The PDK used here is IHP SG13G2 with a modified .lib file: the timing, capacitance and power values were changed, while the .lef, .gds and wire RC files are unchanged. All results below are for the modified .lib, and differ from what the original PDK gives.

**src/rtl/apb_arbiter.sv**
```systemverilog
// Two-requester round-robin arbiter driving a single APB completer; all outputs registered.
// Define APB_ARB_TIMEOUT_EN to abort ACCESS after TIMEOUT_CYCLES consecutive wait states.
module apb_arbiter #(
    parameter int unsigned TIMEOUT_CYCLES = 16
) (
    input  logic       pclk,
    input  logic       presetn,
    input  logic       req0,
    input  logic       req1,
    input  logic       wr0,
    input  logic       wr1,
    input  logic [7:0] addr0,
    input  logic [7:0] addr1,
    input  logic [7:0] wdata0,
    input  logic [7:0] wdata1,
    output logic       done0,
    output logic       done1,
    output logic [7:0] rdata0,
    output logic [7:0] rdata1,
    output logic       err0,
    output logic       err1,
    output logic       psel,
    output logic       penable,
    output logic       pwrite,
    output logic [7:0] paddr,
    output logic [7:0] pwdata,
    input  logic       pready,
    input  logic       pslverr,
    input  logic [7:0] prdata
);
    localparam logic [1:0] IDLE   = 2'd0;
    localparam logic [1:0] SETUP  = 2'd1;
    localparam logic [1:0] ACCESS = 2'd2;

    logic [1:0] state_q, state_d;
    logic       last_q, last_d;
    logic       gnt_q, gnt_d;
    logic       psel_q, psel_d, penable_q, penable_d, pwrite_q, pwrite_d;
    logic [7:0] paddr_q, paddr_d, pwdata_q, pwdata_d;
    logic       done0_q, done0_d, done1_q, done1_d;
    logic       err0_q, err0_d, err1_q, err1_d;
    logic [7:0] rdata0_q, rdata0_d, rdata1_q, rdata1_d;

    logic       req_m0, req_m1, pick;
    logic       finish, fin_err, fin_load;
    logic [7:0] fin_rdata;

`ifdef APB_ARB_TIMEOUT_EN
    localparam int CW = $clog2(TIMEOUT_CYCLES + 1);
    logic [CW-1:0] cnt_q, cnt_d;
`endif

    // A requester whose done is pulsing is still holding a stale req; keep it out.
    assign req_m0 = req0 & ~done0_q;
    assign req_m1 = req1 & ~done1_q;
    assign pick   = (req_m0 & req_m1) ? ~last_q : req_m1;

    always_comb begin
        finish    = 1'b0;
        fin_err   = pslverr;
        fin_rdata = prdata;
        fin_load  = ~pwrite_q;
        if (state_q == ACCESS) begin
            if (pready) begin
                finish = 1'b1;
            end
`ifdef APB_ARB_TIMEOUT_EN
            else if (cnt_q == CW'(TIMEOUT_CYCLES - 1)) begin
                finish    = 1'b1;
                fin_err   = 1'b1;
                fin_rdata = 8'h00;
                fin_load  = 1'b1;
            end
`endif
        end
    end

    always_comb begin
        state_d   = state_q;
        last_d    = last_q;
        gnt_d     = gnt_q;
        psel_d    = psel_q;
        penable_d = penable_q;
        pwrite_d  = pwrite_q;
        paddr_d   = paddr_q;
        pwdata_d  = pwdata_q;
        done0_d   = 1'b0;
        done1_d   = 1'b0;
        err0_d    = err0_q;
        err1_d    = err1_q;
        rdata0_d  = rdata0_q;
        rdata1_d  = rdata1_q;
`ifdef APB_ARB_TIMEOUT_EN
        cnt_d     = cnt_q;
`endif
        case (state_q)
            IDLE: begin
                if (req_m0 | req_m1) begin
                    state_d   = SETUP;
                    gnt_d     = pick;
                    last_d    = pick;
                    psel_d    = 1'b1;
                    penable_d = 1'b0;
                    pwrite_d  = pick ? wr1    : wr0;
                    paddr_d   = pick ? addr1  : addr0;
                    pwdata_d  = pick ? wdata1 : wdata0;
`ifdef APB_ARB_TIMEOUT_EN
                    cnt_d     = '0;
`endif
                end
            end
            SETUP: begin
                state_d   = ACCESS;
                penable_d = 1'b1;
            end
            ACCESS: begin
                if (finish) begin
                    state_d   = IDLE;
                    psel_d    = 1'b0;
                    penable_d = 1'b0;
                    pwrite_d  = 1'b0;
                    paddr_d   = 8'h00;
                    pwdata_d  = 8'h00;
                    if (gnt_q) begin
                        done1_d = 1'b1;
                        err1_d  = fin_err;
                        if (fin_load) rdata1_d = fin_rdata;
                    end else begin
                        done0_d = 1'b1;
                        err0_d  = fin_err;
                        if (fin_load) rdata0_d = fin_rdata;
                    end
                end
`ifdef APB_ARB_TIMEOUT_EN
                else begin
                    cnt_d = cnt_q + 1'b1;
                end
`endif
            end
            default: state_d = IDLE;
        endcase
    end

    always_ff @(posedge pclk or negedge presetn) begin
        if (!presetn) begin
            state_q   <= IDLE;
            last_q    <= 1'b1;
            gnt_q     <= 1'b0;
            psel_q    <= 1'b0;
            penable_q <= 1'b0;
            pwrite_q  <= 1'b0;
            paddr_q   <= 8'h00;
            pwdata_q  <= 8'h00;
            done0_q   <= 1'b0;
            done1_q   <= 1'b0;
            err0_q    <= 1'b0;
            err1_q    <= 1'b0;
            rdata0_q  <= 8'h00;
            rdata1_q  <= 8'h00;
`ifdef APB_ARB_TIMEOUT_EN
            cnt_q     <= '0;
`endif
        end else begin
            state_q   <= state_d;
            last_q    <= last_d;
            gnt_q     <= gnt_d;
            psel_q    <= psel_d;
            penable_q <= penable_d;
            pwrite_q  <= pwrite_d;
            paddr_q   <= paddr_d;
            pwdata_q  <= pwdata_d;
            done0_q   <= done0_d;
            done1_q   <= done1_d;
            err0_q    <= err0_d;
            err1_q    <= err1_d;
            rdata0_q  <= rdata0_d;
            rdata1_q  <= rdata1_d;
`ifdef APB_ARB_TIMEOUT_EN
            cnt_q     <= cnt_d;
`endif
        end
    end

    assign psel    = psel_q;
    assign penable = penable_q;
    assign pwrite  = pwrite_q;
    assign paddr   = paddr_q;
    assign pwdata  = pwdata_q;
    assign done0   = done0_q;
    assign done1   = done1_q;
    assign err0    = err0_q;
    assign err1    = err1_q;
    assign rdata0  = rdata0_q;
    assign rdata1  = rdata1_q;

endmodule

```
**config.mk**
```make
export PLATFORM = ihp-sg13g2
export DESIGN_NAME = apb_arbiter
export DESIGN_NICKNAME = d
export VERILOG_FILES = /design/src/rtl/apb_arbiter.sv
export SDC_FILE = /design/constraint.sdc
export NUM_CORES = 1
export LEC_CHECK = 0
export ABC_AREA = 1
export BUFFER_PORTS_ARGS = -buffer_cell sg13g2_buf_4
export CORE_MARGIN = 20
export CORE_UTILIZATION = 55
export CTS_BUF_LIST = sg13g2_buf_8
export DETAILED_ROUTE_END_ITERATION = 12
export LIB_FILES = /design/modified/sg13g2_stdcell_typ_1p20V_25C.lib
export PLACE_DENSITY = 0.89
export SYNTH_ARGS = -nofsm -noshare
export SYNTH_HDL_FRONTEND = slang
export SYNTH_SLANG_ARGS = --single-unit
```
**constraint.sdc**
```tcl
create_clock -name pclk -period 1.8 [get_ports pclk]
set_input_delay 0.36 -clock pclk [delete_from_list [all_inputs] [get_ports pclk]]
set_output_delay 0.36 -clock pclk [all_outputs]
set_load 0.005 [all_outputs]
```
**ihp-sg13g2_excerpts/config.mk**
```make
# Some lines of ihp-sg13g2/config.mk
# The design's config.mk overrides what is set with ?=.
export DONT_USE_CELLS += \
sg13g2_lgcp_1 \
sg13g2_sighold \
sg13g2_slgcp_1 \
sg13g2_dfrbp_2
export MIN_ROUTING_LAYER    ?= Metal2
export MAX_ROUTING_LAYER    ?= Metal5
```
**ihp-sg13g2_excerpts/tech.lef**
```lef
# Some lines of ihp-sg13g2/lef/sg13g2_tech.lef
LAYER Metal1
  TYPE ROUTING ;
  DIRECTION HORIZONTAL ;
  PITCH 0.42 ;
  WIDTH 0.16 ;
END Metal1
LAYER Metal2
  TYPE ROUTING ;
  DIRECTION VERTICAL ;
  PITCH 0.48 ;
  WIDTH 0.20 ;
END Metal2
LAYER Metal3
  TYPE ROUTING ;
  DIRECTION HORIZONTAL ;
  PITCH 0.42 ;
  WIDTH 0.20 ;
END Metal3
LAYER Metal4
  TYPE ROUTING ;
  DIRECTION VERTICAL ;
  PITCH 0.48 ;
  WIDTH 0.20 ;
END Metal4
LAYER Metal5
  TYPE ROUTING ;
  DIRECTION HORIZONTAL ;
  PITCH 0.42 ;
  WIDTH 0.20 ;
END Metal5
# Some lines of ihp-sg13g2/lef/sg13g2_stdcell.lef
SITE CoreSite
  CLASS CORE ;
  SIZE 0.48 BY 3.78 ;
END CoreSite
```
**ihp-sg13g2_excerpts/setRC.tcl**
```tcl
# Some lines of ihp-sg13g2/setRC.tcl
# kohm/um and pF/um, for estimates until the routed wires are extracted.
set_layer_rc -layer Metal2 -resistance 2.53519E-03 -capacitance 1.69121E-04
set_layer_rc -layer Metal3 -resistance 1.54329E-03 -capacitance 1.82832E-04
set_layer_rc -layer Metal4 -resistance 6.31424E-04 -capacitance 1.66454E-04
set_layer_rc -layer Metal5 -resistance 6.84051E-04 -capacitance 8.57431E-05
set_wire_rc -signal -resistance 2.07259E-03 -capacitance 1.73072E-04
set_wire_rc -clock -resistance 2.48603E-03 -capacitance 1.44812E-04
```
**ihp-sg13g2_excerpts/modified/cells.lib**
```liberty
/* modified .lib: these are not the original PDK's values */
/* An excerpt, not the whole library; the values are the modified ones that the flow read. Cells:
   for some kinds of gate, the type with the most total area after synthesis of run 1. Some cells of
   the worst setup path after synthesis of run 1 are included. Some of that path's arcs have their
   delay table, with only the index points near the path's slews and loads. Further tables are
   examples, with their first few index points only. Other cells, attributes and tables are omitted.
   */
/* /design/modified/sg13g2_stdcell_typ_1p20V_25C.lib (modified) */
library (sg13g2_stdcell_typ_1p20V_25C) {
  delay_model : table_lookup;
  capacitive_load_unit (1,pf);
  leakage_power_unit : "1pW";
  time_unit : "1ns";
  voltage_unit : "1V";
  input_threshold_pct_fall : 50;
  input_threshold_pct_rise : 50;
  nom_voltage : 1.2;
  output_threshold_pct_fall : 50;
  output_threshold_pct_rise : 50;
  slew_lower_threshold_pct_fall : 20;
  slew_lower_threshold_pct_rise : 20;
  slew_upper_threshold_pct_fall : 80;
  slew_upper_threshold_pct_rise : 80;
  power_lut_template (POWER_7x7ds1) {
    variable_1 : input_transition_time;
    variable_2 : total_output_net_capacitance;
  }
  lu_table_template (TIMING_DELAY_7x7ds1) {
    variable_1 : input_net_transition;
    variable_2 : total_output_net_capacitance;
  }
  power_lut_template (passive_POWER_7x1ds1) {
    variable_1 : input_transition_time;
  }
  cell (sg13g2_buf_4) {
    area : 14.5152;
    cell_leakage_power : 590.37;
    pin (X) {
      direction : "output";
      function : "A";
      max_capacitance : 1.2;
      timing () {
        related_pin : "A";
        timing_sense : positive_unate;
        timing_type : combinational;
        cell_rise (TIMING_DELAY_7x7ds1) {
          index_1 ("0.0186, 0.0966");
          index_2 ("0.001, 0.0936, 0.156");
          values ( \
            "0.0871611, 0.180161, 0.234308", \
            "0.138451, 0.232905, 0.286771" \
          );
        }
      }
    }
    pin (A) {
      direction : "input";
      capacitance : 0.00507195;
    }
  }
  cell (sg13g2_dfrbpq_1) {
    area : 48.9888;
    cell_leakage_power : 1072.08;
    pin (Q) {
      direction : "output";
      function : "IQ";
      max_capacitance : 0.3;
      timing () {
        related_pin : "CLK";
        timing_sense : non_unate;
        timing_type : rising_edge;
        cell_rise (TIMING_DELAY_7x7ds1) {
          index_1 ("0.0186, 0.0966");
          index_2 ("0.001, 0.0234");
          values ( \
            "0.243847, 0.345627", \
            "0.302457, 0.405135" \
          );
        }
      }
    }
    pin (CLK) {
      direction : "input";
      capacitance : 0.00393295;
      internal_power () {
        rise_power (passive_POWER_7x1ds1) {
          index_1 ("0.0186, 0.0966, 0.174");
          values ( \
            "0.0204366, 0.0197219, 0.0197708" \
          );
        }
      }
    }
    pin (D) {
      direction : "input";
      capacitance : 0.00201586;
    }
    pin (RESET_B) {
      direction : "input";
      capacitance : 0.00722306;
    }
    ff (IQ,IQN) {
      clear : "RESET_B'";
      clocked_on : "CLK";
      next_state : "D";
    }
  }
  cell (sg13g2_inv_1) {
    area : 5.4432;
    cell_leakage_power : 136.717;
    pin (Y) {
      direction : "output";
      function : "!(A)";
      max_capacitance : 0.3;
    }
    pin (A) {
      direction : "input";
      capacitance : 0.00381371;
    }
  }
  cell (sg13g2_inv_8) {
    area : 18.144;
    pin (Y) {
      direction : "output";
      function : "!(A)";
      max_capacitance : 2.4;
      timing () {
        related_pin : "A";
        timing_sense : negative_unate;
        timing_type : combinational;
        cell_rise (TIMING_DELAY_7x7ds1) {
          index_1 ("0.0966, 0.174, 0.3294, 0.6408");
          index_2 ("0.001, 0.1872");
          values ( \
            "0.0471779, 0.199414", \
            "0.0574672, 0.252241", \
            "0.069283, 0.333485", \
            "0.0821352, 0.451265" \
          );
        }
      }
    }
    pin (A) {
      direction : "input";
      capacitance : 0.0298594;
    }
  }
  cell (sg13g2_nand2_1) {
    area : 7.2576;
    cell_leakage_power : 186.865;
    pin (Y) {
      direction : "output";
      function : "!(A*B)";
      max_capacitance : 0.3;
      internal_power () {
        related_pin : "B";
        rise_power (POWER_7x7ds1) {
          index_1 ("0.0186, 0.0966, 0.174");
          index_2 ("0.001, 0.0234");
          values ( \
            "0.00285804, 0.00307421", \
            "0.00263453, 0.00287476", \
            "0.00280498, 0.00278441" \
          );
        }
      }
    }
    pin (A) {
      direction : "input";
      capacitance : 0.00363627;
    }
    pin (B) {
      direction : "input";
      capacitance : 0.00375243;
    }
  }
  cell (sg13g2_nand2_2) {
    area : 10.8864;
    pin (Y) {
      direction : "output";
      function : "!(A*B)";
      max_capacitance : 0.6;
      timing () {
        related_pin : "A";
        timing_sense : negative_unate;
        timing_type : combinational;
        cell_fall (TIMING_DELAY_7x7ds1) {
          index_1 ("0.0186, 0.0966");
          index_2 ("0.001, 0.0468, 0.078, 0.1296");
          values ( \
            "0.0313677, 0.14519, 0.220333, 0.344537", \
            "0.0549905, 0.19197, 0.268026, 0.392421" \
          );
        }
      }
    }
    pin (A) {
      direction : "input";
      capacitance : 0.00704544;
    }
    pin (B) {
      direction : "input";
      capacitance : 0.00719854;
    }
  }
  cell (sg13g2_nor2_1) {
    area : 7.2576;
    cell_leakage_power : 210.626;
    pin (Y) {
      direction : "output";
      function : "!(A+B)";
      max_capacitance : 0.3;
      timing () {
        related_pin : "B";
        timing_sense : negative_unate;
        timing_type : combinational;
        cell_fall (TIMING_DELAY_7x7ds1) {
          index_1 ("0.0186, 0.0966, 0.174");
          index_2 ("0.001, 0.0234, 0.039");
          values ( \
            "0.0195254, 0.0656291, 0.0963078", \
            "0.0384449, 0.106605, 0.1399", \
            "0.0485438, 0.1372, 0.176387" \
          );
        }
      }
      internal_power () {
        related_pin : "B";
        rise_power (POWER_7x7ds1) {
          index_1 ("0.0186, 0.0966");
          index_2 ("0.001, 0.0234");
          values ( \
            "0.00229732, 0.00272701", \
            "0.00221153, 0.00246651" \
          );
        }
      }
    }
    pin (A) {
      direction : "input";
      capacitance : 0.00428736;
    }
    pin (B) {
      direction : "input";
      capacitance : 0.00411587;
    }
  }
  cell (sg13g2_nor2_2) {
    area : 10.8864;
    pin (Y) {
      direction : "output";
      function : "!(A+B)";
      max_capacitance : 0.3;
      timing () {
        related_pin : "B";
        timing_sense : negative_unate;
        timing_type : combinational;
        cell_rise (TIMING_DELAY_7x7ds1) {
          index_1 ("0.0186, 0.0966, 0.174");
          index_2 ("0.001, 0.0234, 0.039");
          values ( \
            "0.0276442, 0.0883923, 0.129028", \
            "0.0459106, 0.118585, 0.160133", \
            "0.0553099, 0.143836, 0.189058" \
          );
        }
      }
    }
    pin (A) {
      direction : "input";
      capacitance : 0.00818268;
    }
    pin (B) {
      direction : "input";
      capacitance : 0.00790209;
    }
  }
  cell (sg13g2_o21ai_1) {
    area : 9.072;
    cell_leakage_power : 158.3;
    pin (Y) {
      direction : "output";
      function : "!((A1+A2)*B1)";
      max_capacitance : 0.3;
      timing () {
        related_pin : "A1";
        timing_sense : negative_unate;
        timing_type : combinational;
        cell_rise (TIMING_DELAY_7x7ds1) {
          index_1 ("0.0186, 0.0966");
          index_2 ("0.001, 0.0234, 0.039");
          values ( \
            "0.0995938, 0.333204, 0.493166", \
            "0.142069, 0.381488, 0.541871" \
          );
        }
      }
    }
    pin (A1) {
      direction : "input";
      capacitance : 0.00323669;
    }
    pin (A2) {
      direction : "input";
      capacitance : 0.00320698;
    }
    pin (B1) {
      direction : "input";
      capacitance : 0.00308124;
    }
  }
}
```
Results with the modified .lib:
# --- Cells and area after synthesis of run 1, for the excerpt's cell types ---
synth_cell_usage:
  columns: ["cell_type", "n", "area_um2"]
  rows:
  - ["dfrbpq_1", 43, 2106.5]
  - ["nand2_1", 56, 406.4]
  - ["nor2_1", 52, 377.4]
  - ["o21ai_1", 5, 45.4]
  - ["buf_4", 3, 43.5]
  - ["inv_1", 8, 43.5]
  - ["nand2_2", 4, 43.5]
  - ["inv_8", 2, 36.3]
  - ["nor2_2", 3, 32.7]
  - ["other types (8)", 64, 596.9]
  - ["all cells", 240, 3732.2]

# --- Cell delays on the worst setup path before layout of run 1 ---
# Ideal clock, no wire load.
synth_path_start:
  path_kind: "reg-to-reg"
  launch_clock_arrival_ns: 0.0000
synth_path_arcs:
  columns: ["cell_type", "pins", "edge_in_out", "input_slew_ns", "output_load_pF", "arc_delay_ns"]
  rows:
  - ["dfrbpq_1", "CLK to Q", "rise to rise", 0.0000, 0.0194, 0.3135]
  - ["inv_4", "A to Y", "rise to fall", 0.1372, 0.0113, 0.0741]
  - ["nor2_2", "B to Y", "fall to rise", 0.0524, 0.0110, 0.0651]
  - ["nand2_2", "A to Y", "rise to fall", 0.0612, 0.0192, 0.0946]
  - ["nor2_2", "B to Y", "fall to rise", 0.0837, 0.0162, 0.0910]
  - ["nand2_2", "A to Y", "rise to fall", 0.0822, 0.0614, 0.2189]
  - ["inv_8", "A to Y", "fall to rise", 0.2175, 0.0338, 0.0985]
  - ["nor2_1", "B to Y", "rise to fall", 0.0854, 0.0040, 0.0445]
  - ["nor2_1", "B to Y", "fall to rise", 0.0307, 0.0020, 0.0401]
synth_capture:
  arrival_ns: 1.0401
  required_ns: 1.6126
  path_slack_ns: 0.5725

Results with the modified .lib:
==> results.json, run 1 <==
{
  "gp_congestion": 0.5231,
  "die_w_um": 122.4,
  "skew_ns": 0.004479,
  "slew_viol_final": 0,
  "setup_slack_ns": 0.3337,
  "grt_max_degree": 9,
  "synth_seq_cells": 43,
  "min_path_cells": 3,
  "drcViolationCount": 0,
  "dp_hpwl_um": 6906,
  "syn_area_per_cell_um2": 15.55,
  "worst_setup_path_end_kind": "flop",
  "clock_latency_ns": 0.24,
  "place_ws_ns": 0.2916,
  "startpoint": "state_q[1]$_DFFE_PN0P_",
  "portBuffers": 86,
  "layout-drive-gt1-share_pct": 32.68,
  "setup-tns-final_ns": 0,
  "synth-xor-area-share_pct": 0,
  "worstPathArrival_ns": 1.51,
  "start_util_pct": 57.28,
  "crit_required_ns": 1.85,
  "synth_compound_area_share_pct": 1.215,
  "wl_per_cell_um": 23.14,
  "first_pass_iters": 4,
  "die_area_mm2": 0.01498,
  "htree_levels": 3,
  "ios": 87,
  "holdCritPathClass": "in2reg",
  "syn_nets": 288,
  "viasPerCell": 5.082,
  "grt_overflow": 0,
  "area_growth_pct": 42.29,
  "cts_tree": "done",
  "fanout_violations": 0,
  "grt_use_total_pct": 8.006,
  "cpPeakStageDelay_ns": 0.35,
  "synthCells": 240,
  "core_area_mm2": 0.006516,
  "power.density_mw_per_mm2": 1196,
  "synthMuxAreaShare_pct": 0,
  "cap_viol_max_count": 0,
  "max_slew_margin_pct": 85.65,
  "num_rows": 21,
  "ctsResizeCount": 0,
  "outcome": "finished clean",
  "rsz0062_at_grt": "false",
  "cts_made_buffers": 9,
  "synth_comb_area_leader": "simple AND/OR/NAND/NOR gates",
  "worstPathBufferInverterCount": 3,
  "p_leak_nw": 211.2,
  "cts_root_buf": "buf_8",
  "fillers": 280,
  "hold_buffers": 0,
  "ant_nets": 0,
  "ys_types": 17,
  "clk_pin_slew_worst_paths_ns": 0.04,
  "worst-path-stages": 8,
  "synth-simple-area-share_pct": 37.63,
  "vdd_ir_drop_max_mv": 8.433,
  "yosysSeqAreaShare_pct": 56.44,
  "ys_warn_count": 1,
  "fin_crit_sh_pct": 81.46,
  "clock_path_buffers": 2,
  "critPathMaxFanout": 8,
  "num_vias": 1804,
  "tightestPinTransition_ns": 0.3598,
  "crit_chain": "inv_4 > nor2_2 > nand2_2 > inv_1 > nor2_2 > buf_1 > nand2_1 > nand2_1",
  "critPathKind": "reg2reg",
  "fmax_mhz": 682.0,
  "taps": 0,
  "hold_violations": 0,
  "grt_first_pass_wirelength_um": 13000,
  "final_nets": 400,
  "cp_slowest_cell": "dfrbpq_1",
  "totalWireLength_um": 8213,
  "cts_sinks": 43,
  "first_global_vias": 1948,
  "worstRegToRegCells": 8,
  "startpoint_type": "flop",
  "insertedDiodeCount": 0,
  "dieHeight_um": 122.4,
  "hold_start": "prdata[5]",
  "min_period_ns": 1.466,
  "crit_family": "buffers and inverters",
  "yosysTopAreaCellShare_pct": 56.44,
  "antenna_found_initial": 0,
  "finalSetupViolCount": 0,
  "drt-initial-drc-count": 64,
  "synthTopCellsByArea": "dfrbpq_1, nand2_1, nor2_1, nor2b_1, nor3_1",
  "synth.cell_area_mm2": 0.003732,
  "post-cts-setup-buffer-count": 0,
  "rr_startpoint": "state_q[1]$_DFFE_PN0P_",
  "yosys.area.top_type": "dfrbpq_1"
}
-- through the flow --
step / instance area [um2] / instances / hold WS (ns) / power [mW] / utilization [%]
floorplan: 3732 / 240 / 0.4135 / 4.484 / -
global placement: 5071 / 341 / 0.4254 / 5.445 / 77.83
detailed placement: 5071 / 341 / 0.4301 / 5.497 / 77.83
CTS: 5311 / 355 / 0.3284 / 6.396 / 81.51
global route: 5311 / 355 / 0.3269 / 6.578 / 81.51
finish: 5311 / 355 / 0.3436 / 6.353 / 81.51
-- path summary, 6_finish.rpt --
path	end	slack [ns]
max	pwdata[1]$_DFFE_PN0P_	0.33
min in group asynchronous	paddr[6]$_DFFE_PN0P_	0.44
max in group asynchronous	state_q[0]$_DFFE_PN0P_	0.84
min	rdata1[5]$_DFFE_PN0P_	0.34
min reg2reg	rdata0[7]$_DFFE_PN0P_	0.44
max reg2reg	pwdata[1]$_DFFE_PN0P_	0.33
-- cell usage after synthesis --
cell type / number
buf_2: 3
buf_4: 3
dfrbpq_1: 43
inv_1: 8
inv_2: 2
inv_4: 1
inv_8: 2
nand2_1: 56
nand2_2: 4
nand2b_1: 17
nor2_1: 52
nor2_2: 3
nor2b_1: 19
nor2b_2: 3
nor3_1: 18
nor3_2: 1
o21ai_1: 5
-- worst register-to-register path: stages (launching register included) --
cell and delay (ns):
dfrbpq_1 0.35, inv_4 0.08, nor2_2 0.07, nand2_2 0.10, inv_1 0.18, nor2_2 0.11
buf_1 0.22, nand2_1 0.08, nand2_1 0.08
-- report_power, final --
group          internal (mW)  switching [mW]
clock                  0.605           0.303
sequential              3.54           0.211
combinational           1.06           0.636
-- sequential cells by signal, indices dropped and copies added (netlist names) --
register  cells
paddr         8
last_q        1
pwrite        1
err1          1
done0         1
gnt_q         1
state_q       2
penable       1
pwdata        8
err0          1
rdata1        8
done1         1
rdata0        8
psel          1
-- cells by family (layout without fill, tap and decap cells) --
family                 count (synthesis)  in the layout
AO/OA/AOI/OAI                          5              5
AND/OR/NAND/NOR                      173            173
buffers and inverters                 19            134
flip-flops                            43             43
-- cell type report --
| cell class | count | area [um2] | share of cell area, % |
|---|---|---|---|
| timing repair buffer | 107 | 1410 | 26.55 |
| clock buffer | 9 | 212.3 | 3.997 |
| sequential | 43 | 2107 | 39.67 |
| inverter | 13 | 105.2 | 1.982 |
| clock inverter | 5 | 27.22 | 0.5125 |
| multi-input combinational | 178 | 1450 | 27.30 |
-- metal layers --
metal	wire (um)	track usage, %
Metal2	4937	22.62
Metal3	3181	10.88
Metal4	94	0
Metal5	0	0
-- cell usage in the layout (no fill, tap or decap) --
cell type and count:
buf_4 86, nand2_1 56, nor2_1 52, dfrbpq_1 43, nor2b_1 19, nor3_1 18
nand2b_1 17, buf_1 16, inv_1 13, buf_8 9, o21ai_1 5, buf_2 5
nand2_2 4, nor2_2 3, nor2b_2 3, inv_8 2, inv_2 2, inv_4 1
nor3_2 1
(Power assumes the default switching activity.)
==> run 2: changes to the inputs <==
--- a/config.mk
+++ b/config.mk
@@ -8,11 +8,11 @@
 export ABC_AREA = 1
 export BUFFER_PORTS_ARGS = -buffer_cell sg13g2_buf_4
 export CORE_MARGIN = 20
-export CORE_UTILIZATION = 55
+export CORE_UTILIZATION = 46
 export CTS_BUF_LIST = sg13g2_buf_8
 export DETAILED_ROUTE_END_ITERATION = 12
 export LIB_FILES = /design/modified/sg13g2_stdcell_typ_1p20V_25C.lib
-export PLACE_DENSITY = 0.89
+export PLACE_DENSITY = 0.79
 export SYNTH_ARGS = -nofsm -noshare
 export SYNTH_HDL_FRONTEND = slang
 export SYNTH_SLANG_ARGS = --single-unit
==> constraint.sdc (replaced) <==
create_clock -name pclk -period 1.26 [get_ports pclk]
set_input_delay 0.252 -clock pclk [delete_from_list [all_inputs] [get_ports pclk]]
set_output_delay 0.252 -clock pclk [all_outputs]
set_load 0.005 [all_outputs]
Results with the modified .lib:
==> run 2 against run 1 <==
  * Global-route usage is 0.73 points lower
  * Count of clock-buffer cells in the layout stayed put
  * Hold slack worse by 0.12 ns
  * Critical path depth is 1 lower
  * The run now ends with setup timing unresolved
  * Utilization is 7.7 points lower
  * Non-clock buffer count is 24 higher
  * Clock power is 44% higher
  * Sequential cell count stayed put
==> results.json, run 2 (synthesis results as in run 1) <==
{
  "max_slew_margin_pct": 85.30,
  "cts_made_buffers": 9,
  "worst_r2r_endpoint": "pwdata[2]$_DFFE_PN0P_",
  "die_area_mm2": 0.01692,
  "clock_path_buffers": 2,
  "area_growth_pct": 54.35,
  "worstRegToRegCells": 7,
  "multiInputGateArea_mm2": 0.001526,
  "grt_max_degree": 9,
  "crit_chain": "nor2b_2 > buf_1 > nand2_2 > buf_8 > nand2b_1 > nand2_1 > nand2_1",
  "hold_start": "prdata[0]",
  "holdCritPathClass": "in2reg",
  "portBuffers": 86,
  "p_leak_nw": 298.4,
  "drt-initial-drc-count": 103,
  "cts_tree": "done",
  "layout-drive-gt1-share_pct": 41.16,
  "skew_ns": 0.005547,
  "worst_setup_path_end_kind": "flop",
  "failed_checks": "setup timing",
  "htree_levels": 3,
  "finalSetupViolCount": 14,
  "rsz0062_at_grt": "true",
  "rr_startpoint": "done1$_DFF_PN0_",
  "first_global_vias": 2000,
  "cpPeakStageDelay_ns": 0.30,
  "antenna_found_initial": 0,
  "slew_viol_final": 0,
  "grt_first_pass_wirelength_um": 13540,
  "critPathKind": "reg2reg",
  "tightestPinTransition_ns": 0.3685,
  "fmax_mhz": 781.5,
  "dieHeight_um": 130.1,
  "fillers": 350,
  "final_common_cell": "buf_4",
  "vdd_ir_drop_max_mv": 18.37,
  "min_path_cells": 3,
  "grt_use_total_pct": 7.279,
  "critPathMaxFanout": 8,
  "num_vias": 1904,
  "insertedDiodeCount": 0,
  "wl_per_cell_um": 23.62,
  "min_period_ns": 1.280,
  "cts_sinks": 43,
  "ant_nets": 0,
  "die_w_um": 130.1,
  "startpoint_type": "flop",
  "worstPathBufferInverterCount": 2,
  "taps": 0,
  "fanout_violations": 0,
  "ios": 87,
  "hold_slack_ns": 0.2209,
  "grt_overflow": 0,
  "cap_viol_max_count": 0,
  "totalWireLength_um": 8952,
  "power.density_mw_per_mm2": 1682,
  "cpMostUsedCell": "nand2_1",
  "cp_slowest_cell": "dfrbpq_2",
  "fin_util_pct": 73.82,
  "drcViolationCount": 0,
  "r2r_setup_slack_ns": -0.02,
  "fin_crit_sh_pct": 101.6,
  "cts_root_buf": "buf_8",
  "outcome": "complete, but fails checks",
  "start_util_pct": 47.83,
  "hold_buffers": 0,
  "clock_latency_ns": 0.25,
  "setup_slack_ns": -0.01964,
  "gp_congestion": 0.5205,
  "clk_pin_slew_worst_paths_ns": 0.04,
  "viasPerCell": 5.024,
  "worstPathArrival_ns": 1.34,
  "num_rows": 23,
  "seq_area_mm2": 0.002112,
  "dp_hpwl_um": 7188,
  "layout_common_cells": "buf_4, nand2_1, nor2_1, dfrbpq_1, buf_1",
  "hold-path-endpoint": "rdata0[0]$_DFFE_PN0P_",
  "first_pass_iters": 4,
  "crit_family": "simple AND/OR/NAND/NOR gates",
  "crit_required_ns": 1.32,
  "hold_violations": 0,
  "core_area_mm2": 0.007804,
  "final_nets": 424,
  "total_power_mw": 9.689
}
==> run 2: cell types whose count changed in the layout (fill, tap and decap cells not counted), sizes merged <==
cell,change
buf,+24
==> run 2: report_power, final <==
group	total (mW)	switching, mW	internal [mW]
clock	1.31	0.450	0.864
combinational	2.99	1.03	1.96
sequential	5.38	0.316	5.07
==> run 2: stage by stage <==
| stage | TNS (ns) | instances | worst slack (ns) | instance area, um2 |
|---|---|---|---|---|
| global placement | -0.1830 | 355 | -0.02343 | 5235 |
| floorplan | 0 | 240 | 0.03250 | 3732 |
| detailed placement | -1.010 | 356 | -0.1052 | 5242 |
| global route | -2.017 | 379 | -0.08542 | 5761 |
| CTS | 0 | 373 | 0.004201 | 5548 |
| finish | -0.07893 | 379 | -0.01964 | 5761 |
==> run 2: per-layer routing <==
metal | up-vias | GRT usage [%] | wire [um]
Metal1 | 1051 | - | -
Metal2 | 841 | 20.60 | 5494
Metal3 | 12 | 9.969 | 3389
Metal4 | 0 | 0 | 68
Metal5 | - | 0 | 0
==> run 2: timing repair <==
item	in CTS	in global routing
setup buffers	3	7
resized for setup	10	32
endpoints found under the setup margin	33	36
gates cloned	0	0
pin swaps	0	6
==> run 2: cell type report <==
cell class              instances  share of cell area [%]
repair buffers                131                   30.27
clock inverters                 5                  0.4724
multi-input cells             178                   26.49
flip-flops and latches         43                   36.66
inverters                      13                   2.425
clock buffers                   9                   3.685
==> run 2: worst min-delay path, stage by stage <==
cell and delay, ns:
buf_4 0.07, nor2_1 0.06, nor2_1 0.04
==> run 2: worst max path at each step <==
stage,startpoint,endpoint,depth (start not counted)
floorplan,state_q[1]$_DFFE_PN0P_,rdata0[0]$_DFFE_PN0P_,8
global placement,req1,paddr[1]$_DFFE_PN0P_,8
detailed placement,req1,pwdata[5]$_DFFE_PN0P_,8
CTS,state_q[1]$_DFFE_PN0P_,rdata0[6]$_DFFE_PN0P_,9
global route,state_q[1]$_DFFE_PN0P_,rdata0[6]$_DFFE_PN0P_,9
finish,done1$_DFF_PN0_,pwdata[2]$_DFFE_PN0P_,7
==> run 3: changes to the inputs <==
--- a/config.mk
+++ b/config.mk
@@ -13,6 +13,7 @@
 export DETAILED_ROUTE_END_ITERATION = 12
 export LIB_FILES = /design/modified/sg13g2_stdcell_typ_1p20V_25C.lib
 export PLACE_DENSITY = 0.79
+export RECOVER_POWER = 25
 export SYNTH_ARGS = -nofsm -noshare
 export SYNTH_HDL_FRONTEND = slang
 export SYNTH_SLANG_ARGS = --single-unit
Results with the modified .lib:
==> run 3 against run 2 <==
  * The run still ends with setup timing unresolved
  * Clock skew is essentially flat
  * Die area unchanged
  * Via count decreased by 0.11%
  * Clock power about the same
  * Sequential cell count unchanged
  * Hold slack hardly changed
  * Final area down 0.19%
  * Routed wire length is essentially flat
  * Worst setup slack barely moved
  * Critical path type unchanged
==> results.json, run 3 (synthesis results as in run 1) <==
{
  "outcome": "complete, but fails checks",
  "failed_checks": "setup timing",
  "wl_metal4_um": 68,
  "grt_use_total_pct": 7.279,
  "taps": 0,
  "area_growth_pct": 54.06,
  "fillers": 352,
  "slew_viol_final": 0,
  "holdCritPathClass": "in2reg",
  "fin_util_pct": 73.68,
  "core_area_mm2": 0.007804,
  "tightestPinTransition_ns": 0.3686,
  "total_power_mw": 9.685,
  "drt-metal2-wl_um": 5498,
  "dp_hpwl_um": 7188,
  "clk_pin_slew_worst_paths_ns": 0.04,
  "first_global_vias": 2000,
  "totalWireLength_um": 8954,
  "cts_tree": "done",
  "num_vias": 1902,
  "skew_ns": 0.005461,
  "grt_max_degree": 9,
  "rsz0062_at_grt": "true",
  "seq_area_mm2": 0.002112,
  "cts_sinks": 43,
  "layout-drive-gt1-share_pct": 40.37,
  "antenna_found_initial": 0,
  "multiInputGateArea_mm2": 0.001526,
  "num_rows": 23,
  "final_common_cell": "buf_4",
  "fmax_mhz": 781.5,
  "grt_first_pass_wirelength_um": 13540,
  "hold_buffers": 0,
  "power.density_mw_per_mm2": 1684,
  "place_area_mm2": 0.005242,
  "htree_levels": 3,
  "vdd_ir_drop_max_mv": 18.37,
  "cap_viol_max_count": 0,
  "critPathKind": "reg2reg",
  "p_leak_nw": 298.3,
  "crit_required_ns": 1.32,
  "die_area_mm2": 0.01692,
  "worst_setup_path_end_kind": "flop",
  "cpMostUsedCell": "nand2_1",
  "die_w_um": 130.1,
  "layout_common_cells": "buf_4, nand2_1, nor2_1, dfrbpq_1, buf_1",
  "drt-initial-drc-count": 105,
  "start_util_pct": 47.83,
  "worstPathBufferInverterCount": 2,
  "crit_family": "simple AND/OR/NAND/NOR gates",
  "startpoint_type": "flop",
  "hold_slack_ns": 0.2211,
  "wl_metal3_um": 3387,
  "viasPerCell": 5.018,
  "min_period_ns": 1.280,
  "portBuffers": 86,
  "finalSetupViolCount": 14,
  "worstPathArrival_ns": 1.34,
  "first_pass_iters": 4,
  "final_nets": 424,
  "max_slew_margin_pct": 85.30,
  "crit_chain": "nor2b_2 > buf_1 > nand2_2 > buf_8 > nand2b_1 > nand2_1 > nand2_1",
  "cpPeakStageDelay_ns": 0.30,
  "hold_violations": 0,
  "clock_latency_ns": 0.25,
  "dieHeight_um": 130.1,
  "cp_slowest_cell": "dfrbpq_2",
  "fanout_violations": 0,
  "grt_overflow": 0,
  "cts_root_buf": "buf_8",
  "insertedDiodeCount": 0,
  "fin_crit_sh_pct": 101.6,
  "wl_per_cell_um": 23.63,
  "ios": 87,
  "cts_made_buffers": 9,
  "setup_slack_ns": -0.01964,
  "gp_congestion": 0.5205,
  "ant_nets": 0,
  "clock_path_buffers": 2,
  "design_area_mm2": 0.005750,
  "drcViolationCount": 0,
  "critPathMaxFanout": 8
}
[run 3: cell count changes in the layout (fill, tap and decap cells not counted)]
cell	delta
buf_2	-2
buf_1	+3
buf_4	-1
[run 3: final timing paths]
kind                                        from               endpoint  slack, ns  cells past startpoint
max                              done1$_DFF_PN0_  pwdata[2]$_DFFE_PN0P_      -0.02                      7
min                                    prdata[0]  rdata0[0]$_DFFE_PN0P_       0.22                      3
max reg2reg                      done1$_DFF_PN0_  pwdata[2]$_DFFE_PN0P_      -0.02                      7
min reg2reg                rdata0[2]$_DFFE_PN0P_  rdata0[2]$_DFFE_PN0P_       0.45                      2
max in group asynchronous                presetn  rdata1[0]$_DFFE_PN0P_       0.18                      3
min in group asynchronous                presetn  rdata1[7]$_DFFE_PN0P_       0.57                      2
[run 3: cell type report]
cell class                      instances  area share, %
Sequential cell                        43          36.73
Multi-Input combinational cell        178          26.54
Inverter                               13          2.430
Clock buffer                            9          3.692
Clock inverter                          5         0.4733
Timing Repair Buffer                  131          30.14
[run 3: power by group]
part / switching, mW / internal, mW / total [mW]
Sequential: 0.316 / 5.07 / 5.38
Clock: 0.450 / 0.864 / 1.31
Combinational: 1.03 / 1.96 / 2.99
[run 3: repair_timing]
action                                 4_1_cts  5_1_grt
gates resized for setup                     10       32
setup buffers                                3        7
setup endpoints to repair                   33       36
pin swaps                                    0        6
endpoints found under the hold margin        0        0
[run 3: tightest hold or removal path, stage by stage]
cell and delay, ns:
buf_4 0.07, nor2_1 0.06, nor2_1 0.04
[run 3: layer usage]
metal	global-route usage (%)	share of wire, %
Metal5	0	0
Metal4	0	0.76
Metal3	9.969	38
Metal2	20.60	61
[run 3: metrics by stage]
stage	instances	setup TNS, ns	setup slack [ns]
after detailed placement	356	-1.010	-0.1052
after floorplan	240	0	0.03250
after CTS	373	0	0.004201
final	379	-0.08045	-0.01964
after global routing	379	-2.017	-0.08542
after global placement	355	-0.1830	-0.02343
